<file path="src/rtl/alu_pkg.sv">
// Shared encodings for the ALU second-operand stage.
// Latency: n/a (types, constants and a helper function only).
// Backpressure: n/a.
//
// Contents: operand select codes, skid-buffer FSM state encoding and
// is_legal_sel(), which reports whether a select code names a real operand.
package alu_pkg;

    localparam logic [2:0] SEL_B       = 3'b000;
    localparam logic [2:0] SEL_INC     = 3'b001;
    localparam logic [2:0] SEL_SIMM    = 3'b010;
    localparam logic [2:0] SEL_SIMM_SH = 3'b011;
    localparam logic [2:0] SEL_ZIMM    = 3'b100;

    typedef enum logic [1:0] {
        EMPTY = 2'b00,
        FULL  = 2'b01,
        SKID  = 2'b10
    } state_t;

    // Codes 101..111 are reserved.
    function automatic logic is_legal_sel(input logic [2:0] sel);
        return (sel <= SEL_ZIMM);
    endfunction

endpackage

</file>
<file path="src/rtl/alu_in2_format.sv">
// Combinational formation of ALU operand 2 from B, the increment constant or an immediate.
// Latency: 0 cycles (pure combinational).
// Backpressure: none; the caller decides when the operand is captured.
//
// Ports: sel (operand select), b_in (B register), imm_in (raw immediate),
//        operand (formed value), illegal (sel is a reserved code, operand forced to 0).
// Optional: ALU_IN2_FWD_EN adds fwd_valid/fwd_data, which replace b_in for SEL_B.
module alu_in2_format
    import alu_pkg::*;
#(
    parameter int WIDTH     = 32,
    parameter int IMM_W     = 16,
    parameter int CONST_INC = 1,
    parameter int SHAMT     = 2
) (
    input  logic [2:0]       sel,
    input  logic [WIDTH-1:0] b_in,
    input  logic [IMM_W-1:0] imm_in,
`ifdef ALU_IN2_FWD_EN
    input  logic             fwd_valid,
    input  logic [WIDTH-1:0] fwd_data,
`endif
    output logic [WIDTH-1:0] operand,
    output logic             illegal
);

    logic signed [IMM_W-1:0] imm_s;
    logic [WIDTH-1:0]        simm;
    logic [WIDTH-1:0]        zimm;
    logic [WIDTH-1:0]        b_sel;

    // A size cast of a signed value sign-extends; this also stays legal
    // when IMM_W == WIDTH, where an explicit zero-width replication would not.
    assign imm_s = imm_in;
    assign simm  = WIDTH'(imm_s);
    assign zimm  = WIDTH'(imm_in);

`ifdef ALU_IN2_FWD_EN
    assign b_sel = fwd_valid ? fwd_data : b_in;
`else
    assign b_sel = b_in;
`endif

    always_comb begin
        operand = '0;
        illegal = !is_legal_sel(sel);
        case (sel)
            SEL_B:       operand = b_sel;
            SEL_INC:     operand = WIDTH'(CONST_INC);
            SEL_SIMM:    operand = simm;
            // Shift happens at full width, so high bits fall off and zeros fill in.
            SEL_SIMM_SH: operand = simm << SHAMT;
            SEL_ZIMM:    operand = zimm;
            default:     operand = '0;
        endcase
    end

endmodule

</file>
<file path="src/rtl/alu_in2_stage.sv">
// Registered ALU operand-2 select with a 2-entry (output + skid) buffer.
// Latency: 1 cycle from accept to out_valid/out_data.
// Backpressure: in_ready drops only once both entries hold data (SKID); full throughput otherwise.
//
// Ports: clk, rst_n (async active-low); b_in, imm_in, sel_in, in_valid -> in_ready request side;
//        out_data, out_valid <- out_ready ALU side; err_clr clears the sticky err_illegal_sel.
// Optional: ALU_IN2_FWD_EN adds fwd_valid/fwd_data (forwarded B for select 000).
module alu_in2_stage
    import alu_pkg::*;
#(
    parameter int WIDTH     = 32,
    parameter int IMM_W     = 16,
    parameter int CONST_INC = 1,
    parameter int SHAMT     = 2
) (
    input  logic             clk,
    input  logic             rst_n,
    input  logic [WIDTH-1:0] b_in,
    input  logic [IMM_W-1:0] imm_in,
    input  logic [2:0]       sel_in,
    input  logic             in_valid,
    output logic             in_ready,
`ifdef ALU_IN2_FWD_EN
    input  logic             fwd_valid,
    input  logic [WIDTH-1:0] fwd_data,
`endif
    output logic [WIDTH-1:0] out_data,
    output logic             out_valid,
    input  logic             out_ready,
    input  logic             err_clr,
    output logic             err_illegal_sel
);

    state_t           state;
    logic [WIDTH-1:0] skid_q;
    logic [WIDTH-1:0] operand;
    logic             illegal;
    logic             accept;

    alu_in2_format #(
        .WIDTH     (WIDTH),
        .IMM_W     (IMM_W),
        .CONST_INC (CONST_INC),
        .SHAMT     (SHAMT)
    ) u_format (
        .sel       (sel_in),
        .b_in      (b_in),
        .imm_in    (imm_in),
`ifdef ALU_IN2_FWD_EN
        .fwd_valid (fwd_valid),
        .fwd_data  (fwd_data),
`endif
        .operand   (operand),
        .illegal   (illegal)
    );

    // Ready comes straight from registered state so it never depends on out_ready.
    assign in_ready = (state != SKID);
    assign accept   = in_valid && in_ready;

    always_ff @(posedge clk or negedge rst_n) begin
        if (!rst_n) begin
            state     <= EMPTY;
            out_valid <= 1'b0;
            out_data  <= '0;
            skid_q    <= '0;
        end else begin
            case (state)
                EMPTY: begin
                    if (in_valid) begin
                        out_data  <= operand;
                        out_valid <= 1'b1;
                        state     <= FULL;
                    end
                end
                FULL: begin
                    if (in_valid && out_ready) begin
                        out_data <= operand;
                    end else if (out_ready) begin
                        out_valid <= 1'b0;
                        state     <= EMPTY;
                    end else if (in_valid) begin
                        // Output is stalled: park the new operand, keep out_data stable.
                        skid_q <= operand;
                        state  <= SKID;
                    end
                end
                SKID: begin
                    if (out_ready) begin
                        out_data <= skid_q;
                        state    <= FULL;
                    end
                end
                default: begin
                    state     <= EMPTY;
                    out_valid <= 1'b0;
                end
            endcase
        end
    end

    // Set has priority over clear on the same edge.
    always_ff @(posedge clk or negedge rst_n) begin
        if (!rst_n) begin
            err_illegal_sel <= 1'b0;
        end else if (accept && illegal) begin
            err_illegal_sel <= 1'b1;
        end else if (err_clr) begin
            err_illegal_sel <= 1'b0;
        end
    end

endmodule
</file>
<file path="config.mk">
export PLATFORM = asap7
export DESIGN_NAME = alu_in2_stage
export DESIGN_NICKNAME = d
export VERILOG_FILES = /design/src/rtl/alu_pkg.sv /design/src/rtl/alu_in2_format.sv /design/src/rtl/alu_in2_stage.sv
export SDC_FILE = /design/constraint.sdc
export NUM_CORES = 1
export LEC_CHECK = 0
export ABC_AREA = 1
export ABC_CLOCK_PERIOD_IN_PS = 170
export BUFFER_PORTS_ARGS = -buffer_cell BUFx4_ASAP7_75t_R
export CAP_MARGIN = 40
export CORE_MARGIN = 1.2
export CORE_UTILIZATION = 54
export CORNER = BC
export CTS_BUF_LIST = BUFx4_ASAP7_75t_R
export CTS_CLUSTER_SIZE = 16
export DETAILED_ROUTE_END_ITERATION = 8
export PLACE_DENSITY = 0.86
export SETUP_SLACK_MARGIN = 2.0
export SLEW_MARGIN = 20
export SYNTH_ARGS = -nofsm -noshare
export SYNTH_HDL_FRONTEND = slang
export SYNTH_HIERARCHICAL = 1
export SYNTH_MINIMUM_KEEP_SIZE = 0
export SYNTH_SLANG_ARGS = --single-unit
</file>
<file path="constraint.sdc">
# times in ps, capacitances in fF
create_clock -name clk -period 170 [get_ports clk]
set_input_delay 17 -clock clk [delete_from_list [all_inputs] [get_ports clk]]
set_output_delay 17 -clock clk [all_outputs]
set_load 3 [all_outputs]
</file>
## Word level (Yosys, flattened, before mapping)

Cells that the tools add are included.

- Register bits after elaboration: 68
- Output and inout port bits: 35

- $lt $le $gt $ge: 1
- Equal/unequal tests: 13
- Multiplexer cells: 17
- Bitwise operators: 3
- Reduce and logical (&&, ||, !) cells: 12

Operator list:

| cell | count |
|---|---|
| 32-bit case mux with 5 select lines | 1 |
| 32-bit 2-to-1 mux | 3 |
| 32-bit case mux with 3 select lines | 1 |
| 4-bit AND reduction | 4 |
| 2-bit inequality test, second input constant | 6 |
| 2-bit 2-to-1 mux | 5 |
| 3-bit by 2-bit == test with 1-bit output, second input constant | 2 |
| 2-bit case mux with 3 select lines | 1 |
| 1-bit 2-to-1 mux | 5 |
| 3-bit by 1-bit == test with 1-bit output, second input constant | 1 |
| 3-bit == test, second input constant | 1 |
| 3-bit less-or-equal comparator, second input constant | 1 |
| 1-bit logical AND | 3 |
| 3-bit zero test | 1 |
| 3-bit inequality test, second input constant | 1 |
| 1-bit inverter | 3 |
| 1-bit case mux with 3 select lines | 1 |
| 3-bit nonzero test | 1 |
| 2-bit by 1-bit == test with 1-bit output, second input constant | 1 |
| 2-bit == test, second input constant | 1 |
| 2-bit zero test | 1 |
| 2-bit nonzero test | 1 |
| 1-bit zero test | 1 |

## Depth between registers and ports, before layout

Gate-level depths: netlist (run 1).

- Depth in word-level cells: 4
- Mapped depth: 11
- Mapped depth without buffers: 9

## By module

Netlist (run 1), hierarchy kept.

By module, submodules not included:

| module | times used | cells each | area an instance (um^2) |
|---|---|---|---|
| alu_in2_stage | 1 | 516 | 63.788 |
| alu_in2_format | 1 | 139 | 14.595 |

## Worst setup path before layout (run 1)

OpenSTA, ideal clock, no wires.

- Kind: input port to flip-flop
- Start: in sel_in[1]
- End: reg skid_q[10]
- Library setup time: 15.0 ps
- Arrival time: 151.2 ps
- Required time: 155.0 ps
- Setup slack: 3.9 ps
- Stages on the path: 8
- Buffers on the path: 2
- Cells stage by stage: BUFx6f > XOR2x2 > BUFx12f > NAND3x1 > NAND2x2 > INVx1 > OR4x1 > NAND2x1

- Word-level cells in the longest chain between the ends: 2
- Elaborated cells on any way between the ends: 6
- Those cells by class: 4 x eq/ne; 1 x mux; 1 x reduce/logical

RTL lines:

| element | line | source |
|---|---|---|
| start: declaration | alu_in2_stage.sv:20 | `input logic [2:0] sel_in,` |
| 3-bit == test, or another cell as far along | alu_in2_format.sv:47 | `case (sel)` |
| 32-bit case mux with 5 select lines * | alu_in2_format.sv:47 |  |
| named net operand[10] | alu_in2_stage.sv:36 | `logic [WIDTH-1:0] operand;` |
| end signal: assignment | alu_in2_stage.sv:84 | `skid_q <= operand;` |
| end: declaration | alu_in2_stage.sv:35 | `logic [WIDTH-1:0] skid_q;` |

Mark *: on every way through the listed nets, which the timed path passes. The rest lies on a longest branch.
A chain may end at the register's enable or synchronous reset.

## Worst setup path in the final report (run 1)

- Start: reg state[1]
- End: reg out_data[5]

- Word-level cells in the longest chain between the ends: 3
- Elaborated cells on any way between the ends: 9
- Those cells by class: 5 x eq/ne; 1 x mux; 3 x reduce/logical

RTL lines:

| element | line | source |
|---|---|---|
| start: declaration | alu_in2_stage.sv:34 | `state_t state;` |
| start signal: assignment | alu_in2_stage.sv:63 | `state <= EMPTY;` |
| start signal: assignment | alu_in2_stage.sv:73 | `state <= FULL;` |
| start signal: assignment | alu_in2_stage.sv:81 | `state <= EMPTY;` |
| 2-bit by 1-bit == test with 1-bit output, or another cell as far along | alu_in2_stage.sv:68 | `case (state)` |
| 2-bit inequality test (no line) / 3-bit nonzero test (equally long branches) | n/a |  |
| 4-bit AND reduction (no line) | n/a |  |
| end signal: assignment | alu_in2_stage.sv:71 | `out_data <= operand;` |
| end signal: assignment | alu_in2_stage.sv:78 | `out_data <= operand;` |
| end signal: assignment | alu_in2_stage.sv:90 | `out_data <= skid_q;` |
| end: declaration | alu_in2_stage.sv:27 | `output logic [WIDTH-1:0] out_data,` |

Parallel ways exist; a longest one is shown, timed or not.

==> results by group, run 1 <==
STA
  • RSZ-0062 raised after global routing: yes
  • Fin crit share: 105%
  • Total negative setup slack: -166 ps
  • Max Fclk: 5630 MHz
  • Least-Margin Pin Slew: 170 ps
  • Slew Viols, Final: 0
  • Slew headroom: 46.7%
  • Skew final: 3.95 ps
  • WHS: 4.10 ps
  • Fin. Hold Viols: 0
  • Final worst slack: -7.74 ps
  • Setup Viol. Count Final: 48
  • Fin crit period: 178 ps

Synth
  • Top cell type's share of synthesized area: 32.9%
  • Synth Flop Type: DFFASRHQNx1
  • Most frequent cell after synthesis: NAND2x1
  • Asr flop ratio synth: 100%
  • Mean Syn Cell Area: 0.120 sq um
  • Synth top cells by count: 204 x NAND2x1, 131 x INVx1, 69 x OAI21x1
  • Largest area contributor in the netlist: DFFASRHQNx1
  • Distinct cells, synth: 30
  • Flops & latches, synth: 68
  • Netlist Area Pre-Place: 78.4 sq um
  • Seq/Total Area, Yosys: 32.9%
  • Synth warnings: 33
  • Main area contributors after synthesis: DFFASRHQNx1 33%, NAND2x1 23%, OAI21x1 10%, INVx1 7.3%, OR4x1 4.3%
  • Synth Instances: 655

Floorplanning
  • Die height: 14.4 microns
  • Site Rows: 44
  • Num ports: 91
  • Die width: 14.4 microns
  • Initial cell density of the core: 55.0%
  • Die area: 209 sq um
  • Core ar.: 142 sq um

Critical path
  • Critical Path, Cell by Cell: BUFx3, NOR2x1, BUFx4f, NAND2x1, NAND2x1, OAI21x1, NAND2x1
  • Critical path endpoint category: flip-flop
  • Maximum fanout along the worst path: 10
  • CP top delay family: flip-flops
  • Worst path bufs/invs: 2
  • Startpoint types: flip-flop
  • Cell mode on critical path: NAND2x1
  • Worst path max stage delay: 52 ps
  • Slowest-stage cell, CP: DFFASRHQNx1
  • Crit path required time: 204 ps
  • Crit path DAT: 212 ps
  • CP Class: reg -> reg
  • Flop2flop setup slack: -8 ps

Run status
  • Status: finished, violations left
  • Failing checks: setup timing

Global routing
  • Grt M3 use: 18.9%
  • Pin count of the biggest net entering global routing: 69
  • First-pass GRT wire length: 2.53 mm
  • M2 Use GR: 20.6%
  • Total gr overflow: 0
  • Vias in the first global route: 5433
  • Most used routing layer: M2
  • Routing usage on M4: 3.18%
  • Global-route usage over all layers: 9.13%

Detailed routing
  • DRC Markers: 0
  • M4 routed WL: 189 microns
  • Routed WL per cell: 1.65 microns
  • M3 routed WL: 790 microns
  • Routed WL: 1.54 mm
  • DR vias/cell: 6.19
  • DRT Pass-1 Iters: 4
  • WL M2: 526 microns
  • DRT iter0 DRCs: 87
  • Antenna Nets Post-Route: 0
  • Via count: 5757

Clock network
  • CTS Root Cell: BUFx4
  • H-tree depth: 3
  • Clock buffer depth: 2
  • CTS buffer count: 9
  • CTS clock-pin slew for the worst setup and hold paths: 18 ps
  • CTS tree: done
  • Sink Count: 68
  • Clock latency on the worst-skew pair: 47 ps

Placed design
  • HPWL Detailed: 1.15 mm
  • Port bufs: 90
  • Worst slack, placed: -12.3 ps
  • GPL Wtd Cong: 0.553

Finish
  • Post-route core utilization: 68.0%
  • Synth-to-Final Area Change: 23.5%
  • Final nets: 894
  • ANT cells: 0
  • Fraction of layout cells with a size suffix above 1: 24.8%
  • Fill cells: 649

Job
  • Max_cap viols: 0

Power
  • Max VDD drop: 8.39 mV
  • P per Cell Area: 32600 nW/um^2
  • Leakage: 54.8 nW

Min path
  • Hold Path Class: in -> reg
-- routing by layer --
layer	share of wire (%)	vias to the layer above
M7	0	-
M6	0	0
M5	2.0	0
M4	12	39
M3	51	381
M2	34	3073
M1	-	2264
-- worst register-to-register path, delay by kind of cell, from the launching register on --
family                 cells  stage delay (ps)
and+or+nand+nor            4               56
DFF                        1               52
buffers and inverters      2               47
AOI/OAI and AO/OA          1               10
-- through the flow --
stage / total power (W) / cell area [sq um] / cells
floorplan: 0.00225 / 81.3 / 722
global placement: 0.00262 / 92.7 / 893
detailed placement: 0.00264 / 92.7 / 893
CTS: 0.00306 / 95.7 / 921
global route: 0.00326 / 96.8 / 930
finish: 0.00315 / 96.8 / 930
-- where the power goes --
part           switching, W  internal (W)  leakage (nW)
clock network      0.000207      0.000161         0.968
registers         0.0000730      0.000858          7.25
logic               0.00112      0.000731          46.6
total               0.00140       0.00175          54.8
-- kinds of logic after synthesis --
family | count (synthesis) | synth area share [%]
other | 1 | 0.0558
flip-flops | 68 | 32.9
AO/OA/AOI/OAI | 90 | 13.0
AND/OR/NAND/NOR | 316 | 40.3
buffers and inverters | 179 | 13.6
XOR/XNOR | 1 | 0.205
-- flip-flops by register name, summed over array words and instances (netlist names) --
| name | flops |
|---|---|
| skid_q | 32 |
| err_illegal_sel | 1 |
| state | 2 |
| out_data | 32 |
| out_valid | 1 |
-- worst paths after layout --
kind	startpoint	to	cells past startpoint
max reg2reg	state[1]	out_data[5]	7
min	in_valid	err_illegal_sel	3
min in group asynchronous	rst_n	out_data[13]	3
max	state[1]	out_data[5]	7
min reg2reg	out_data[17]	out_data[17]	3
max in group asynchronous	rst_n	skid_q[30]	3
-- layout by cell type (no fill, tap or decap), types with 2 or more instances in the layout --
master       count
NAND2x1        202
TIEHIx1         68
BUFx2            6
NAND2x2         14
INVx1          131
INVx4            3
NOR2x2          20
DFFASRHQNx1     68
OAI21x1         69
BUFx3           23
OAI22x1          2
BUFx4          100
OR4x1           33
AO21x1          15
BUFx4f           2
INVx2            6
NAND3x2          2
BUFx6f          26
NOR2x1          25
NAND3x1         16
-- repair_timing --
action	CTS	global route
gates resized for setup	16	13
hold endpoints to repair	34	4
hold buffers	4	2
pin swaps	53	6
setup buffers	6	4
gates cloned	3	4
endpoints found under the setup margin	32	67
-- final cells by class --
cell class	count	area (sq um)	share of cell area, %
sequential	68	25.8	26.6
tie	68	2.97	3.07
clock inverter	4	0.233	0.241
tap	88	2.57	2.65
timing repair buffer	147	15.8	16.3
clock buffer	11	1.12	1.16
inverter	137	6.25	6.46
multi-input combinational	407	42.1	43.5
Note: power is estimated with default switching activity, not from simulation.
==> run 2: changes to the inputs <==
--- a/config.mk
+++ b/config.mk
@@ -13,6 +13,6 @@
 export CORE_UTILIZATION = 54
 export CORNER = BC
-export CTS_BUF_LIST = BUFx4_ASAP7_75t_R
-export CTS_CLUSTER_SIZE = 16
+export CTS_BUF_LIST = BUFx4_ASAP7_75t_R BUFx8_ASAP7_75t_R
+export CTS_CLUSTER_SIZE = 10
 export DETAILED_ROUTE_END_ITERATION = 8
 export PLACE_DENSITY = 0.86
==> constraint.sdc (replaced) <==
# times in ps, capacitances in fF
create_clock -name clk -period 170 [get_ports clk]
set_input_delay 34 -clock clk [delete_from_list [all_inputs] [get_ports clk]]
set_output_delay 34 -clock clk [all_outputs]
set_load 3 [all_outputs]
==> run 2 against run 1 <==
Net effect: the run still ends with setup timing unresolved; global-route usage grew 0.94 points; register-to-register slack lost 7 ps; highest routed layer unchanged; setup slack lost 7.0 ps; combinational power grew 7%; critical path depth is the same; fmax shrank 3.8%; clock skew shrank 0.95 ps; sequential share of layout area shrank 0.63 points; first-iteration DRC count grew 14%; largest cell class unchanged; worst hold slack gained 1.6 ps; cell count grew 0.65%.
==> results by group, run 2 (synthesized netlist as in run 1, its figures left out) <==
Clock network
  • Sink Count: 68 (unchanged)
  • CTS buffer count: 9 (unchanged)
  • CTS Root Cell: BUFx4 (unchanged)
  • Clock latency on the worst-skew pair: 48 ps (was 47 ps)
  • CTS tree: done (unchanged)
  • CTS clock-pin slew for the worst setup and hold paths: 19 ps (was 18 ps)
  • Clock buffer depth: 2 (unchanged)
  • H-tree depth: 3 (unchanged)

Critical path
  • Startpoint types: flip-flop (unchanged)
  • Crit path from: state[1] (unchanged)
  • CP Class: reg -> reg (unchanged)
  • Reg2reg end: skid_q[9] (was out_data[5])
  • Critical Path Sink: skid_q[9] (was out_data[5])
  • Crit path DAT: 219 ps (was 212 ps)
  • Maximum fanout along the worst path: 7 (was 10)
  • Critical path endpoint category: flip-flop (unchanged)
  • Flop2flop setup slack: -15 ps (was -8 ps)
  • Crit path required time: 204 ps (about the same)
  • R2R Path Start: state[1] (unchanged)
  • Reg2Reg Depth: 7 (unchanged)

Placed design
  • Port bufs: 90 (unchanged)
  • HPWL Detailed: 1.22 mm (was 1.15 mm)
  • Post-Place Cells: 900 (was 893)
  • GPL Wtd Cong: 0.549 (was 0.553)

Detailed routing
  • WL M2: 562 microns (was 526 microns)
  • Routed WL: 1.69 mm (was 1.54 mm)
  • M3 routed WL: 889 microns (was 790 microns)
  • Routed WL per cell: 1.81 microns (was 1.65 microns)
  • DRT iter0 DRCs: 99 (was 87)
  • DRT Pass-1 Iters: 4 (unchanged)
  • M4 routed WL: 190 microns (was 189 microns)
  • DR top layer: M5 (unchanged)
  • DRC Markers: 0 (unchanged)
  • Via count: 5891 (was 5757)
  • Antenna Nets Post-Route: 0 (unchanged)
  • DR vias/cell: 6.29 (was 6.19)

Global routing
  • Total gr overflow: 0 (unchanged)
  • Pin count of the biggest net entering global routing: 35 (was 69)
  • Vias in the first global route: 5659 (was 5433)
  • Global-route usage over all layers: 10.1% (was 9.13%)
  • First-pass GRT wire length: 2.77 mm (was 2.53 mm)

Min path
  • Hold Path Class: in -> reg (unchanged)
  • Hold path start: err_clr (was in_valid)
  • Hold depth: 3 (unchanged)

Power
  • Internal power: 0.00181 W (was 0.00175 W)
  • Total power: 0.00331 W (was 0.00315 W)
  • Leakage: 57.5 nW (was 54.8 nW)
  • Switching fraction of total power: 45.3% (was 44.4%)
  • Switching Power: 0.00150 W (was 0.00140 W)
  • Gate power share: 59.7% (was 58.8%)
  • P per Cell Area: 33400 nW/um^2 (was 32600 nW/um^2)
  • Max VDD drop: 8.93 mV (was 8.39 mV)
  • Register share of total power: 28.2% (was 29.6%)
  • Clock share of power: 12.1% (was 11.7%)

Finish
  • ANT cells: 0 (unchanged)
  • Synth-to-Final Area Change: 26.5% (was 23.5%)
  • Final nets: 899 (was 894)
  • Fraction of layout cells with a size suffix above 1: 26.7% (was 24.8%)
  • Most common cell after layout, fill and taps aside: NAND2x1 (unchanged)
  • Finished Layout Cells: 936 (was 930)
  • Most frequent cells in the layout: 193 x NAND2x1, 131 x INVx1, 98 x BUFx4 (was 202 x NAND2x1, 131 x INVx1, 100 x BUFx4)
  • Biggest registers after layout: out_data x32, skid_q x32, state x2 (unchanged)

STA
  • Fin crit period: 185 ps (was 178 ps)
  • Slew Viols, Final: 0 (unchanged)
  • Slew headroom: 75.7% (was 46.7%)
  • Max Fclk: 5410 MHz (was 5630 MHz)
  • RSZ-0062 raised after global routing: yes (unchanged)
  • Skew final: 2.99 ps (was 3.95 ps)
  • Final worst slack: -14.8 ps (was -7.74 ps)
  • Setup Viol. Count Final: 64 (was 48)
  • Least-Margin Pin Slew: 77.7 ps (was 170 ps)
  • Fin. Hold Viols: 0 (unchanged)
  • Total negative setup slack: -529 ps (was -166 ps)
  • Fin crit share: 109% (was 105%)

Floorplanning
  • Core ar.: 142 sq um (unchanged)
  • Die width: 14.4 microns (unchanged)
  • Die height: 14.4 microns (unchanged)
  • Die area: 209 sq um (unchanged)
  • Initial cell density of the core: 55.0% (unchanged)
  • Site Rows: 44 (unchanged)
  • Num ports: 91 (unchanged)

Run status
  • Failing checks: setup timing (unchanged)
  • Status: finished, violations left (unchanged)

Job
  • Max_cap viols: 0 (unchanged)
[run 2: cell count changes in the layout (fill, tap and decap cells not counted), sizes merged]
cell     change
CKINVDC      +1
BUF          +3
INV          +2
[run 2: how the worst min path moves through the flow]
stage	to	slack, ps
after floorplan	err_illegal_sel	17
after global routing	out_data[15]	3
after global placement	out_data[10]	45
final	err_illegal_sel	6
after CTS	err_illegal_sel	4
after detailed placement	out_data[9]	45
[run 2: final cells by class]
type                            count  area (sq um)
Timing Repair Buffer              152          17.0
Clock buffer                        9         0.919
Fill cell                         629          43.3
Tap cell                           88          2.57
Tie cell                           68          2.97
Inverter                          137          6.28
Multi-Input combinational cell    407          42.8
Clock inverter                      7         0.816
Sequential cell                    68          25.8
[run 2: critical path, cell delays in order, from the launching register on]
cell and delay (ps):
DFFASRHQNx1 53, BUFx3 23, BUFx6f 14, NAND2x2 11, BUFx6f 16, BUFx12f 12, OR4x1 27, NAND2x1 8
[run 2: repair_timing]
item | CTS | global route
gates resized for setup | 42 | 14
hold buffers | 2 | 0
setup endpoints to repair | 33 | 68
setup buffers | 9 | 2
pin swaps | 78 | 21
hold endpoints to repair | 17 | 0
cloned | 5 | 2
[run 2: metrics by stage]
stage                     util [%]  setup WS (ps)  area, sq um  hold slack (ps)
after floorplan                  -          -7.39         81.6             17.1
after global placement        65.6          -24.8         93.5             45.2
after detailed placement      65.6          -28.1         93.5             45.3
after CTS                     68.9          -9.25         98.1             4.32
after global routing          69.6          -18.2         99.2             3.22
final                         69.6          -14.8         99.2             5.68
[run 2: per-layer routing]
metal	up-vias	global-route usage, %
M1	2274	-
M2	3161	21.9
M3	407	21.6
M4	49	2.39
M5	0	2.82
M6	0	0
M7	-	0
[run 2: power by group through the flow]
stage	Clock (W)	Combinational, W	Sequential [W]
3_3_place_gp	0	0.00169	0.000947
5_1_grt	0.000424	0.00205	0.000941
6_report	0.000401	0.00198	0.000931
3_5_place_dp	0	0.00171	0.000950
2_1_floorplan	0	0.00132	0.000937
4_1_cts	0.000404	0.00188	0.000931
